==> src/rtl/sqrt_pkg.sv <==
// Shared types and constants for the sqrt arbiter slice.
// FSM state encoding, default operand width and synchronizer depth.
package sqrt_pkg;

  typedef enum logic [2:0] {
    ST_IDLE,
    ST_ISSUE,
    ST_WAIT,
    ST_CAPTURE,
    ST_RELEASE
  } state_e;

  localparam int SQRT_WIDTH       = 32;
  localparam int SQRT_SYNC_STAGES = 2;

endpackage

==> src/rtl/sqrt_arbiter_rr_picker.sv <==
// Combinational round-robin winner select.
// Search starts one past the pointer and wraps modulo NReq.
module rr_picker
  import sqrt_pkg::*;
#(
  parameter int NReq = 4,
  parameter int IdxW = $clog2(NReq)
) (
  input  logic [NReq-1:0] valid_i,
  input  logic [IdxW-1:0] ptr_i,
  output logic [NReq-1:0] grant_o,
  output logic [IdxW-1:0] idx_o,
  output logic            any_o
);

  logic [IdxW-1:0] cand;

  // first valid index after the pointer wins
  always_comb begin
    grant_o = '0;
    idx_o   = '0;
    any_o   = 1'b0;
    cand    = '0;
    for (int i = 1; i <= NReq; i++) begin
      cand = IdxW'((int'(ptr_i) + i) % NReq);
      if (!any_o && valid_i[cand]) begin
        any_o         = 1'b1;
        grant_o[cand] = 1'b1;
        idx_o         = cand;
      end
    end
  end

endmodule

==> src/rtl/sqrt_arbiter.sv <==
// Shares one self-timed sqrt unit among NReq requesters (req/fin four-phase).
// Optional WAIT timeout abort: define SQRT_ARB_TIMEOUT_EN.
module sqrt_arbiter
  import sqrt_pkg::*;
#(
  parameter int Width         = SQRT_WIDTH,
  parameter int NReq          = 4,
  parameter int TimeoutCycles = 1024
) (
  input  logic                  clk,
  input  logic                  rst,
  input  logic [NReq-1:0]       req_valid,
  input  logic [NReq*Width-1:0] req_x,
  output logic [NReq-1:0]       req_ready,
  output logic [NReq-1:0]       rsp_valid,
  output logic [Width-1:0]      rsp_y,
  output logic                  rsp_err,
  output logic                  sq_req,
  output logic [Width-1:0]      sq_x,
  input  logic                  sq_fin,
  input  logic [Width-1:0]      sq_y
);

  localparam int IdxW = $clog2(NReq);

  state_e state_q, state_d;

  logic [IdxW-1:0] ptr_q, ptr_d;
  logic [IdxW-1:0] owner_q, owner_d;
  logic [Width-1:0] x_q, x_d;
  logic [Width-1:0] y_q, y_d;
  logic sq_req_q, sq_req_d;
  logic rdy_en_q;

  logic [SQRT_SYNC_STAGES-1:0] sync_q;
  logic fin_s;

  logic [NReq-1:0] grant;
  logic [IdxW-1:0] win;
  logic any;
  logic accept;
  logic timeout;

  assign fin_s = sync_q[SQRT_SYNC_STAGES-1];

  // fin comes from the async cluster; only the level is synchronized
  always_ff @(posedge clk or posedge rst) begin
    if (rst) sync_q <= '0;
    else     sync_q <= {sync_q[SQRT_SYNC_STAGES-2:0], sq_fin};
  end

  rr_picker #(
    .NReq (NReq),
    .IdxW (IdxW)
  ) u_pick (
    .valid_i (req_valid),
    .ptr_i   (ptr_q),
    .grant_o (grant),
    .idx_o   (win),
    .any_o   (any)
  );

  assign req_ready =
    (state_q == ST_IDLE && !fin_s && rdy_en_q && any) ? grant : '0;
  assign accept = |(req_ready & req_valid);

`ifdef SQRT_ARB_TIMEOUT_EN
  localparam int CntW = $clog2(TimeoutCycles + 1);

  logic [CntW-1:0] cnt_q, cnt_d;
  logic err_q, err_d;

  assign timeout = (state_q == ST_WAIT) && !fin_s &&
                   (cnt_q == CntW'(TimeoutCycles - 1));

  // count WAIT cycles; cleared in every other state
  always_comb begin
    cnt_d = '0;
    err_d = err_q;
    if (state_q == ST_WAIT) begin
      cnt_d = cnt_q + 1'b1;
      err_d = timeout;
    end
  end

  // timeout counter and abort flag registers
  always_ff @(posedge clk or posedge rst) begin
    if (rst) begin
      cnt_q <= '0;
      err_q <= 1'b0;
    end else begin
      cnt_q <= cnt_d;
      err_q <= err_d;
    end
  end

  assign rsp_err = err_q && (state_q == ST_CAPTURE);
`else
  assign timeout = 1'b0;
  assign rsp_err = 1'b0;
`endif

  // next-state, operand/result latches and pointer update
  always_comb begin
    state_d = state_q;
    ptr_d   = ptr_q;
    owner_d = owner_q;
    x_d     = x_q;
    y_d     = y_q;
    unique case (state_q)
      ST_IDLE: begin
        if (accept) begin
          x_d     = req_x[win*Width +: Width];
          owner_d = win;
          ptr_d   = win;
          state_d = ST_ISSUE;
        end
      end
      ST_ISSUE: state_d = ST_WAIT;
      ST_WAIT: begin
        if (fin_s) begin
          y_d     = sq_y;
          state_d = ST_CAPTURE;
        end else if (timeout) begin
          y_d     = '0;
          state_d = ST_CAPTURE;
        end
      end
      ST_CAPTURE: state_d = ST_RELEASE;
      ST_RELEASE: begin
        if (!fin_s) state_d = ST_IDLE;
      end
      default: state_d = ST_IDLE;
    endcase
    // req rises one cycle into WAIT so sq_x has a full settle cycle
    sq_req_d = (state_q == ST_WAIT) && (state_d == ST_WAIT);
  end

  // state and datapath registers; reset drops sq_req at once
  always_ff @(posedge clk or posedge rst) begin
    if (rst) begin
      state_q  <= ST_IDLE;
      ptr_q    <= IdxW'(NReq - 1);
      owner_q  <= '0;
      x_q      <= '0;
      y_q      <= '0;
      sq_req_q <= 1'b0;
      rdy_en_q <= 1'b0;
    end else begin
      state_q  <= state_d;
      ptr_q    <= ptr_d;
      owner_q  <= owner_d;
      x_q      <= x_d;
      y_q      <= y_d;
      sq_req_q <= sq_req_d;
      rdy_en_q <= 1'b1;
    end
  end

  // one-cycle response strobe to the owner
  always_comb begin
    rsp_valid = '0;
    if (state_q == ST_CAPTURE) rsp_valid[owner_q] = 1'b1;
  end

  assign sq_req = sq_req_q;
  assign sq_x   = x_q;
  assign rsp_y  = y_q;

endmodule

==> config.mk <==
export PLATFORM = asap7
export DESIGN_NAME = sqrt_arbiter
export DESIGN_NICKNAME = d
export VERILOG_FILES = /design/src/rtl/sqrt_pkg.sv /design/src/rtl/sqrt_arbiter_rr_picker.sv /design/src/rtl/sqrt_arbiter.sv
export SDC_FILE = /design/constraint.sdc
export NUM_CORES = 1
export LEC_CHECK = 0
export BUFFER_PORTS_ARGS = -buffer_cell BUFx2_ASAP7_75t_R
export CORE_AREA = 1.5 1.5 16.4 16.6
export CORNER = TC
export CTS_CLUSTER_SIZE = 28
export DETAILED_ROUTE_END_ITERATION = 7
export DIE_AREA = 0 0 17.9 18.1
export REMOVE_ABC_BUFFERS = 1
export SLEW_MARGIN = 20
export SYNTH_ARGS = -nofsm -noshare
export SYNTH_HDL_FRONTEND = slang
export SYNTH_SLANG_ARGS = --single-unit
==> constraint.sdc <==
# times in ps, capacitances in fF
create_clock -name clk -period 420 [get_ports clk]
set_input_delay 105 -clock clk [delete_from_list [all_inputs] [get_ports clk]]
set_output_delay 105 -clock clk [all_outputs]
set_load 1 [all_outputs]
==> metrics, run 1 <==
Boundary Pins between 200 and 250; Nets 975; crit path max fanout 9; area of the multi-input gates ~30 um^2; number of global-route vias before repair 5084; Post-Route Utilization between 40% and 50%; die width roughly 18 um; switch share 35.9%; initial core utilization approximately 30%; share of layout cells above drive strength 1 about half; Pint 739 uW; Total Power ~1200 uW; RSZ-0062 raised after global routing no; post-synthesis cell count a little over 500; P_sw about 410 uW; CTS tree built; combinational share of power around 50%; xor/xnor cell area share of the yosys netlist less than 1%; HP Class input pin to flip-flop; Clock Tree Buf Depth 2; biggest area consumer among synthesized cells DFFASRHQNx1; leading cell type in the layout, fill and taps excluded BUFx2; Worst Setup End Kind output port; adder-cell share of the synthesized area 0%; DR pass1 iterations 4; Core Box Area ~220 um^2; largest net degree at the start of global routing 74; synth warn 1; Reg power frac between 30% and 40%; CTS Sinks 75; syn avg cell area approximately 0.13 um^2; largest family of logic cells by synthesized area compound AO/OA/AOI/OAI gates; FMAX ~2600 MHz; final setup violation count 0; LEAKAGE between 0.06 and 0.07 uW; Setup CP Type flip-flop to output port; setup bufs post-CTS 0; Clock Skew roughly 4.6 ps; Max IR drop VDD about 3.6 mV; Total Die Area roughly 320 um^2; most frequent cells in the layout 239 x BUFx2, 87 x INVx1, 76 x TIEHIx1; # rows between 50 and 60; final hold violations 0; drt drc 0; dpl hpwl 1490 um; Simple-Gate Fraction of Synth Area between 20% and 30%; critical path arrival 281 ps; CTS buffer count 9; Reg clk slew, reported paths around 25 ps; # hold bufs at CTS 0; top cells by area, synth DFFASRHQNx1 44%, AND2x2 9.9%, NAND2x1 8.8%; GR Overflow Total 0; Unique masters post-synth 26; Final ANT Viol Nets 0; Via-to-Cell Ratio 5.95; Req. time, crit path about 320 ps; number of vias in the routed layout about 5500; routability cong. between 0.5 and 0.6; PortBufs approximately 240; Sequential cell area approximately 28 um^2; fin crit period 386 ps; Seq cells post-synth between 70 and 80; n_diodes 0; Pwr Density between 10000 and 15000 nW/um^2; type of origin of the critical path flip-flop; Period Utilization, post-route slightly above 90%; cts repair resizes 0; die span in y approximately 18 um; htree depth 3; post-DR wirelength/cell approximately 2.0 um; Rel. slew slack 54.8%; Cell Area, Synth approximately 65 um^2; DRT iter0 DRCs 91; GR Util All Layers under 10%; share of Yosys cell area claimed by the top area cell type 43.5%; compound-gate portion of the synthesized area about a quarter; Routed WL between 1500 and 2000 um; register area share after synthesis around 44%; pin slew with the least headroom to its limit between 100 and 150 ps; Clk pwr share 13.1%; Syn-to-layout area delta 37.8%; global-route wire length before repair about 2800 um; run status completed; Root Driver BUFx4; # fillers between 1000 and 1500; Max Cap Violations 0; Final Max Tran Viols 0; Clock Latency Late Sink 65 ps
-- worst max-delay path, cell delays in order, from the launching register on --
cell,delay (ps)
DFFASRHQNx1,96
INVx1,32
AO21x1,22
AO22x1,23
AND3x1,24
BUFx2,19
-- kinds of logic after synthesis --
group	Yosys count
buf+inv	123
other cells	2
xor+xnor	1
flops	75
compound gates	139
simple gates	167
-- path summary, 6_finish.rpt --
kind                           start            to  slack, ps  cells after the start
max in group asynchronous        rst      sq_x[14]        263                      3
min                           sq_fin     sync_q[0]         39                      1
max reg2reg                 ptr_q[1]      sq_x[16]         54                      8
min in group asynchronous        rst    state_q[0]         56                      2
max                         ptr_q[0]  req_ready[3]         34                      5
min reg2reg                sync_q[0]     sync_q[1]         42                      1
-- metal layers --
layer | wire length [um] | vias to the layer above | GRT usage [%]
M7 | 0 | - | 0
M6 | 0 | 0 | 0
M5 | 85 | 0 | 2.50
M4 | 387 | 82 | 6.51
M3 | 671 | 419 | 10.3
M2 | 748 | 2827 | 15.7
M1 | - | 2168 | -
-- cells in the mapped netlist --
cell         number
AOI21x1           6
AO22x1            2
OR5x1             1
BUFx3             4
OR2x2             2
NAND2x1          66
AO21x1           27
OA211x2          12
DFFASRHQNx1      75
AO33x2            1
NOR2x1           12
AND2x2           74
AND4x1            3
OAI21x1           2
AO221x1          23
AOI221x1          1
XOR2x2            1
OA21x2           56
AO32x1            9
OR4x1             2
AND3x1            6
TIEHIx1           1
BUFx2            31
TIELOx1           1
INVx1            88
AND5x1            1
-- state kept, by name (all words and copies together), names as in the netlist --
register  cells
sync_q        2
sq_req        1
owner_q       2
rsp_y        32
rdy_en_q      1
state_q       3
ptr_q         2
sq_x         32
-- area by class of cell --
class / count / area share (%)
multi-input combinational: 307 / 33.7
sequential: 75 / 31.6
timing repair buffer: 250 / 21.0
inverter: 88 / 4.29
tie: 77 / 3.74
tap: 110 / 3.56
clock buffer: 12 / 1.67
clock inverter: 4 / 0.405
-- power groups by stage --
stage          combinational [uW]  sequential [uW]  clock, uW
6_report                      593              409        151
5_1_grt                       628              415        162
4_1_cts                       598              409        156
3_5_place_dp                  596              415          0
3_3_place_gp                  595              415          0
2_1_floorplan                 425              412          0
-- metrics by stage --
stage	setup WS [ps]	instance area [um^2]	instances	hold WS, ps	TNS [ps]
floorplan	-173	66.0	547	46.6	-5750
global placement	43.8	88.1	907	47.2	0
detailed placement	42.2	88.1	907	46.9	0
CTS	31.7	90.0	923	34.8	0
global route	22.0	90.0	923	32.2	0
finish	34.3	90.0	923	38.6	0
Note: power is estimated with default switching activity, not from simulation.
==> inputs of run 2 (changes only) <==
- CORE_AREA: 1.5 1.5 16.4 16.6 -> 1.5 1.5 19.3 14.2
- DIE_AREA: 0 0 17.9 18.1 -> 0 0 20.8 15.7
==> run 2 against run 1 <==
Global-route usage grew 0.089 points. Fmax shrank 1.1%. Design area is essentially flat. Non-clock buffer count grew 4. Setup slack lost 4.3 ps. Sequential cell count is the same. Register-to-register slack lost 11 ps. Count of clock-buffer cells in the layout shrank 1. Die area grew 0.79%. First-iteration DRC count grew 81%. Critical path depth is the same. Power is essentially flat. Largest cell class unchanged.
==> metrics, run 2 (synthesized netlist as in run 1, its figures left out) <==
run status completed (unchanged); Req. time, crit path 315 ps (about the same); GR Overflow Total 0 (unchanged); setup bufs post-CTS 0 (unchanged); final setup violation count 0 (unchanged); LEAKAGE 0.0649 uW (was 0.0646 uW); Reg clk slew, reported paths 27 ps (was 25 ps); die span in y 15.7 um (was 18.1 um); fin crit period 390 ps (was 386 ps); RSZ-0062 raised after global routing no (unchanged); # hold bufs at CTS 0 (unchanged); initial core utilization 29.6% (about the same); n_diodes 0 (unchanged); cts repair resizes 0 (unchanged); most frequent cells in the layout 239 x BUFx2, 87 x INVx1, 76 x TIEHIx1 (unchanged); critical path arrival 285 ps (was 281 ps); Hold Path Stages 1 (unchanged); reg2reg end sq_x[5] (was sq_x[16]); Root Driver BUFx4 (unchanged); Max IR drop VDD 2.93 mV (was 3.60 mV); FMAX 2560 MHz (was 2590 MHz); drt drc 0 (unchanged); GR Util All Layers 7.04% (was 6.96%); DRT iter0 DRCs 165 (was 91); post-DR wirelength/cell 2.13 um (was 2.05 um); Fin Hold WS 35.6 ps (was 38.6 ps); Core Box Area 221 um^2 (about the same); Rel. slew slack 55.5% (was 54.8%); Period Utilization, post-route 92.9% (was 91.8%); Boundary Pins 241 (unchanged); largest net degree at the start of global routing 60 (was 74); routability cong. 0.548 (was 0.588); Max Cap Violations 0 (unchanged); dpl hpwl 1530 um (was 1490 um); Clock Tree Buf Depth 2 (unchanged); Final Max Tran Viols 0 (unchanged); Pwr Density 12800 nW/um^2 (about the same); Final ANT Viol Nets 0 (unchanged); FF-to-FF setup slack 43 ps (was 54 ps); CTS tree built (unchanged); Clock Latency Late Sink 66 ps (was 65 ps); Routed WL 1930 um (was 1890 um); die width 20.8 um (was 17.9 um); Hold Startpoint sq_fin (unchanged); final setup margin 29.9 ps (was 34.3 ps); global-route wire length before repair 2860 um (was 2810 um); final hold violations 0 (unchanged); Nets 979 (was 975); CTS Sinks 75 (unchanged); Worst Reg-to-Reg Cells 8 (unchanged); Min-Delay Endpoint sync_q[0] (unchanged); dpl ws 43.9 ps (was 42.2 ps); PortBufs 239 (unchanged); Clock Skew 5.44 ps (was 4.60 ps); type of origin of the critical path flip-flop (unchanged); Setup CP Type flip-flop to output port (unchanged); htree depth 3 (unchanged); leading cell type in the layout, fill and taps excluded BUFx2 (unchanged); Syn-to-layout area delta 37.9% (was 37.8%); pin slew with the least headroom to its limit 142 ps (was 145 ps); Worst Setup End Kind output port (unchanged); HP Class input pin to flip-flop (unchanged); DR pass1 iterations 3 (was 4); Total Die Area 327 um^2 (was 324 um^2); CTS buffer count 9 (unchanged); number of vias in the routed layout 5648 (was 5496); Via-to-Cell Ratio 6.21 (was 5.95); share of layout cells above drive strength 1 51.2% (was 50.9%); crit path max fanout 10 (was 9); Worst R2R Start ptr_q[1] (unchanged); # rows 46 (was 55); number of global-route vias before repair 5169 (was 5084)
[run 2: cell count changes in the layout (fill, tap and decap cells not counted), sizes merged]
cell / delta
BUF: +3
CKINVDC: +2
INV: -1
[run 2: cell type report]
class	instances	area [um^2]
clock inverter	5	0.904
multi-input combinational	307	30.3
timing repair buffer	254	19.1
sequential	75	28.4
tie	77	3.37
tap	92	2.68
fill	1175	131
inverter	88	3.86
clock buffer	11	1.33
[run 2: worst max-delay path by stage]
| stage | start | end | depth (start not counted) |
|---|---|---|---|
| floorplan | ptr_q[1] | sq_x[15] | 6 |
| global placement | req_valid[3] | sq_x[25] | 8 |
| detailed placement | req_valid[3] | sq_x[6] | 8 |
| CTS | ptr_q[1] | req_ready[0] | 5 |
| global route | ptr_q[1] | req_ready[0] | 5 |
| finish | ptr_q[1] | req_ready[0] | 5 |
[run 2: routing by layer]
metal	wire length, um	global-route usage [%]	vias up
M1	-	-	2176
M2	743	15.6	2893
M3	688	10.4	459
M4	354	6.16	120
M5	147	3.14	0
M6	0	0	0
M7	0	0	-
[run 2: report_power, final]
part | switching, uW | total (uW) | internal (uW) | leakage, uW
Clock | 84.4 | 150 | 65.5 | 0.00228
Sequential | 64.6 | 413 | 348 | 0.0135
Combinational | 273 | 590 | 317 | 0.0492
Total | 422 | 1150 | 731 | 0.0649
[run 2: metrics by stage]
stage	total power [uW]	instance area, um^2	setup TNS (ps)	std cells	util (%)
2_1_floorplan	837	66.0	-5750	547	-
3_3_place_gp	1010	87.8	0	893	39.8
3_5_place_dp	1010	87.8	0	893	39.8
4_1_cts	1160	90.1	0	909	40.8
5_1_grt	1200	90.1	0	909	40.8
6_report	1150	90.1	0	909	40.8
[run 2: critical path, stage by stage (launching register included)]
cell	delay (ps)
DFFASRHQNx1	96
INVx1	26
BUFx3	26
OR2x2	21
AND4x1	30
BUFx2	20
==> inputs of run 3 (changes only) <==
==> constraint.sdc (replaced) <==
# times in ps, capacitances in fF
create_clock -name clk -period 420 [get_ports clk]
set_input_delay 63 -clock clk [delete_from_list [all_inputs] [get_ports clk]]
set_output_delay 63 -clock clk [all_outputs]
set_load 1 [all_outputs]
==> run 3 against run 2 <==
Count of clock-buffer cells in the layout stayed put. Setup slack improved by 44 ps. Sequential share of layout area grew 0.24 points. Final cell count down 0.11%. Sequential power is essentially flat. Wire length rose by 0.62%. Die area stayed put. Critical path depth grew 1. Design area decreased by 0.74%.
==> metrics, run 3 (synthesized netlist as in run 1, its figures left out) <==
run status completed (unchanged); number of vias in the routed layout 5638 (was 5648); htree depth 3 (unchanged); Sequential cell area 28.4 um^2 (unchanged); cts repair resizes 0 (unchanged); LEAKAGE 0.0644 uW (was 0.0649 uW); die width 20.8 um (unchanged); FMAX 2890 MHz (was 2560 MHz); Final Max Tran Viols 0 (unchanged); Root Driver BUFx4 (unchanged); type of origin of the critical path flip-flop (unchanged); CP startpoint ptr_q[0] (was ptr_q[1]); CTS tree built (unchanged); final setup violation count 0 (unchanged); Hold Startpoint sq_fin (unchanged); Max IR drop VDD 3.10 mV (was 2.93 mV); initial core utilization 29.6% (unchanged); Routed WL 1950 um (was 1930 um); area of the multi-input gates 30.3 um^2 (unchanged); Pwr Density 12800 nW/um^2 (about the same); CTS Sinks 75 (unchanged); setup bufs post-CTS 0 (unchanged); Setup CP Type flip-flop to flip-flop (was flip-flop to output port); Req. time, crit path 467 ps (was 315 ps); Clock Latency Late Sink 65 ps (was 66 ps); Period Utilization, post-route 82.4% (was 92.9%); global-route wire length before repair 2860 um (about the same); critical path arrival 394 ps (was 285 ps); # rows 46 (unchanged); FF-to-FF setup slack 74 ps (was 43 ps); GR Util All Layers 7.07% (was 7.04%); n_diodes 0 (unchanged); Syn-to-layout area delta 36.9% (was 37.9%); Fin Hold WS 15.0 ps (was 35.6 ps); dpl hpwl 1530 um (about the same); Total Die Area 327 um^2 (unchanged); CTS buffer count 9 (unchanged); Reg clk slew, reported paths 24 ps (was 27 ps); share of layout cells above drive strength 1 51.1% (was 51.2%); number of global-route vias before repair 5142 (was 5169); routability cong. 0.552 (was 0.548); DR pass1 iterations 3 (unchanged); Worst R2R Start ptr_q[0] (was ptr_q[1]); Core Box Area 221 um^2 (unchanged); Max Cap Violations 0 (unchanged); final hold violations 0 (unchanged); HP Class input pin to flip-flop (unchanged); Boundary Pins 241 (unchanged); largest net degree at the start of global routing 56 (was 60); Clock Skew 3.79 ps (was 5.44 ps); GR Overflow Total 0 (unchanged); Rel. slew slack 46.6% (was 55.5%); Via-to-Cell Ratio 6.21 (about the same); final setup margin 73.9 ps (was 29.9 ps); most frequent cells in the layout 240 x BUFx2, 87 x INVx1, 76 x TIEHIx1 (was 239 x BUFx2, 87 x INVx1, 76 x TIEHIx1); # fillers 1240 (was 1175); # hold bufs at CTS 1 (was 0); dpl ws 75.1 ps (was 43.9 ps); drt drc 0 (unchanged); leading cell type in the layout, fill and taps excluded BUFx2 (unchanged); Worst Setup End Kind flip-flop (was output port); PortBufs 239 (unchanged); fin crit period 346 ps (was 390 ps); crit path max fanout 20 (was 10); Clock Tree Buf Depth 2 (unchanged); Final ANT Viol Nets 0 (unchanged); Nets 978 (was 979); post-DR wirelength/cell 2.14 um (was 2.13 um); RSZ-0062 raised after global routing no (unchanged); pin slew with the least headroom to its limit 171 ps (was 142 ps); DRT iter0 DRCs 89 (was 165); die span in y 15.7 um (unchanged)
run 3: critical path: stages, from the launching register on:
cell         delay [ps]
DFFASRHQNx1          93
OA211x2              58
OR4x1                44
AND2x2               48
BUFx6f               39
AO32x1               32
NOR2x1               11
run 3: where the power goes:
part           internal [uW]  total [uW]  switching (uW)
combinational            315         593             278
sequential               348         410            61.4
clock                   62.0         142            79.5
run 3: final timing paths:
check                      cells after the start         to
hold reg to reg                                1  sync_q[1]
hold / removal                                 2  sync_q[0]
setup reg to reg                               6   sq_x[11]
min in group asynchronous                      2  rsp_y[13]
max in group asynchronous                      3   sq_x[31]
setup / recovery                               6   sq_x[11]
run 3: per-stage QoR:
stage | std cells | area (um^2) | TNS [ps] | power [uW] | utilization [%]
CTS | 908 | 89.4 | 0 | 1150 | 40.5
floorplan | 547 | 66.0 | -5750 | 837 | -
finish | 908 | 89.4 | 0 | 1140 | 40.5
global route | 908 | 89.4 | 0 | 1200 | 40.5
global placement | 891 | 87.6 | 0 | 1010 | 39.7
detailed placement | 891 | 87.6 | 0 | 1010 | 39.7
run 3: final cells by class:
cell class | instances | area share (%)
sequential | 75 | 31.8
multi-input combinational | 307 | 33.9
tie | 77 | 3.77
clock inverter | 5 | 0.473
clock buffer | 11 | 1.45
tap | 92 | 3.00
timing repair buffer | 253 | 21.2
inverter | 88 | 4.32
run 3: per-layer routing:
metal  wire length [um]  track usage, %  up-vias
M1                    -               -     2174
M2                  769            16.0     2904
M3                  680            10.3      434
M4                  349            6.14      126
M5                  146            3.10        0
M6                    0               0        0
M7                    0               0        -
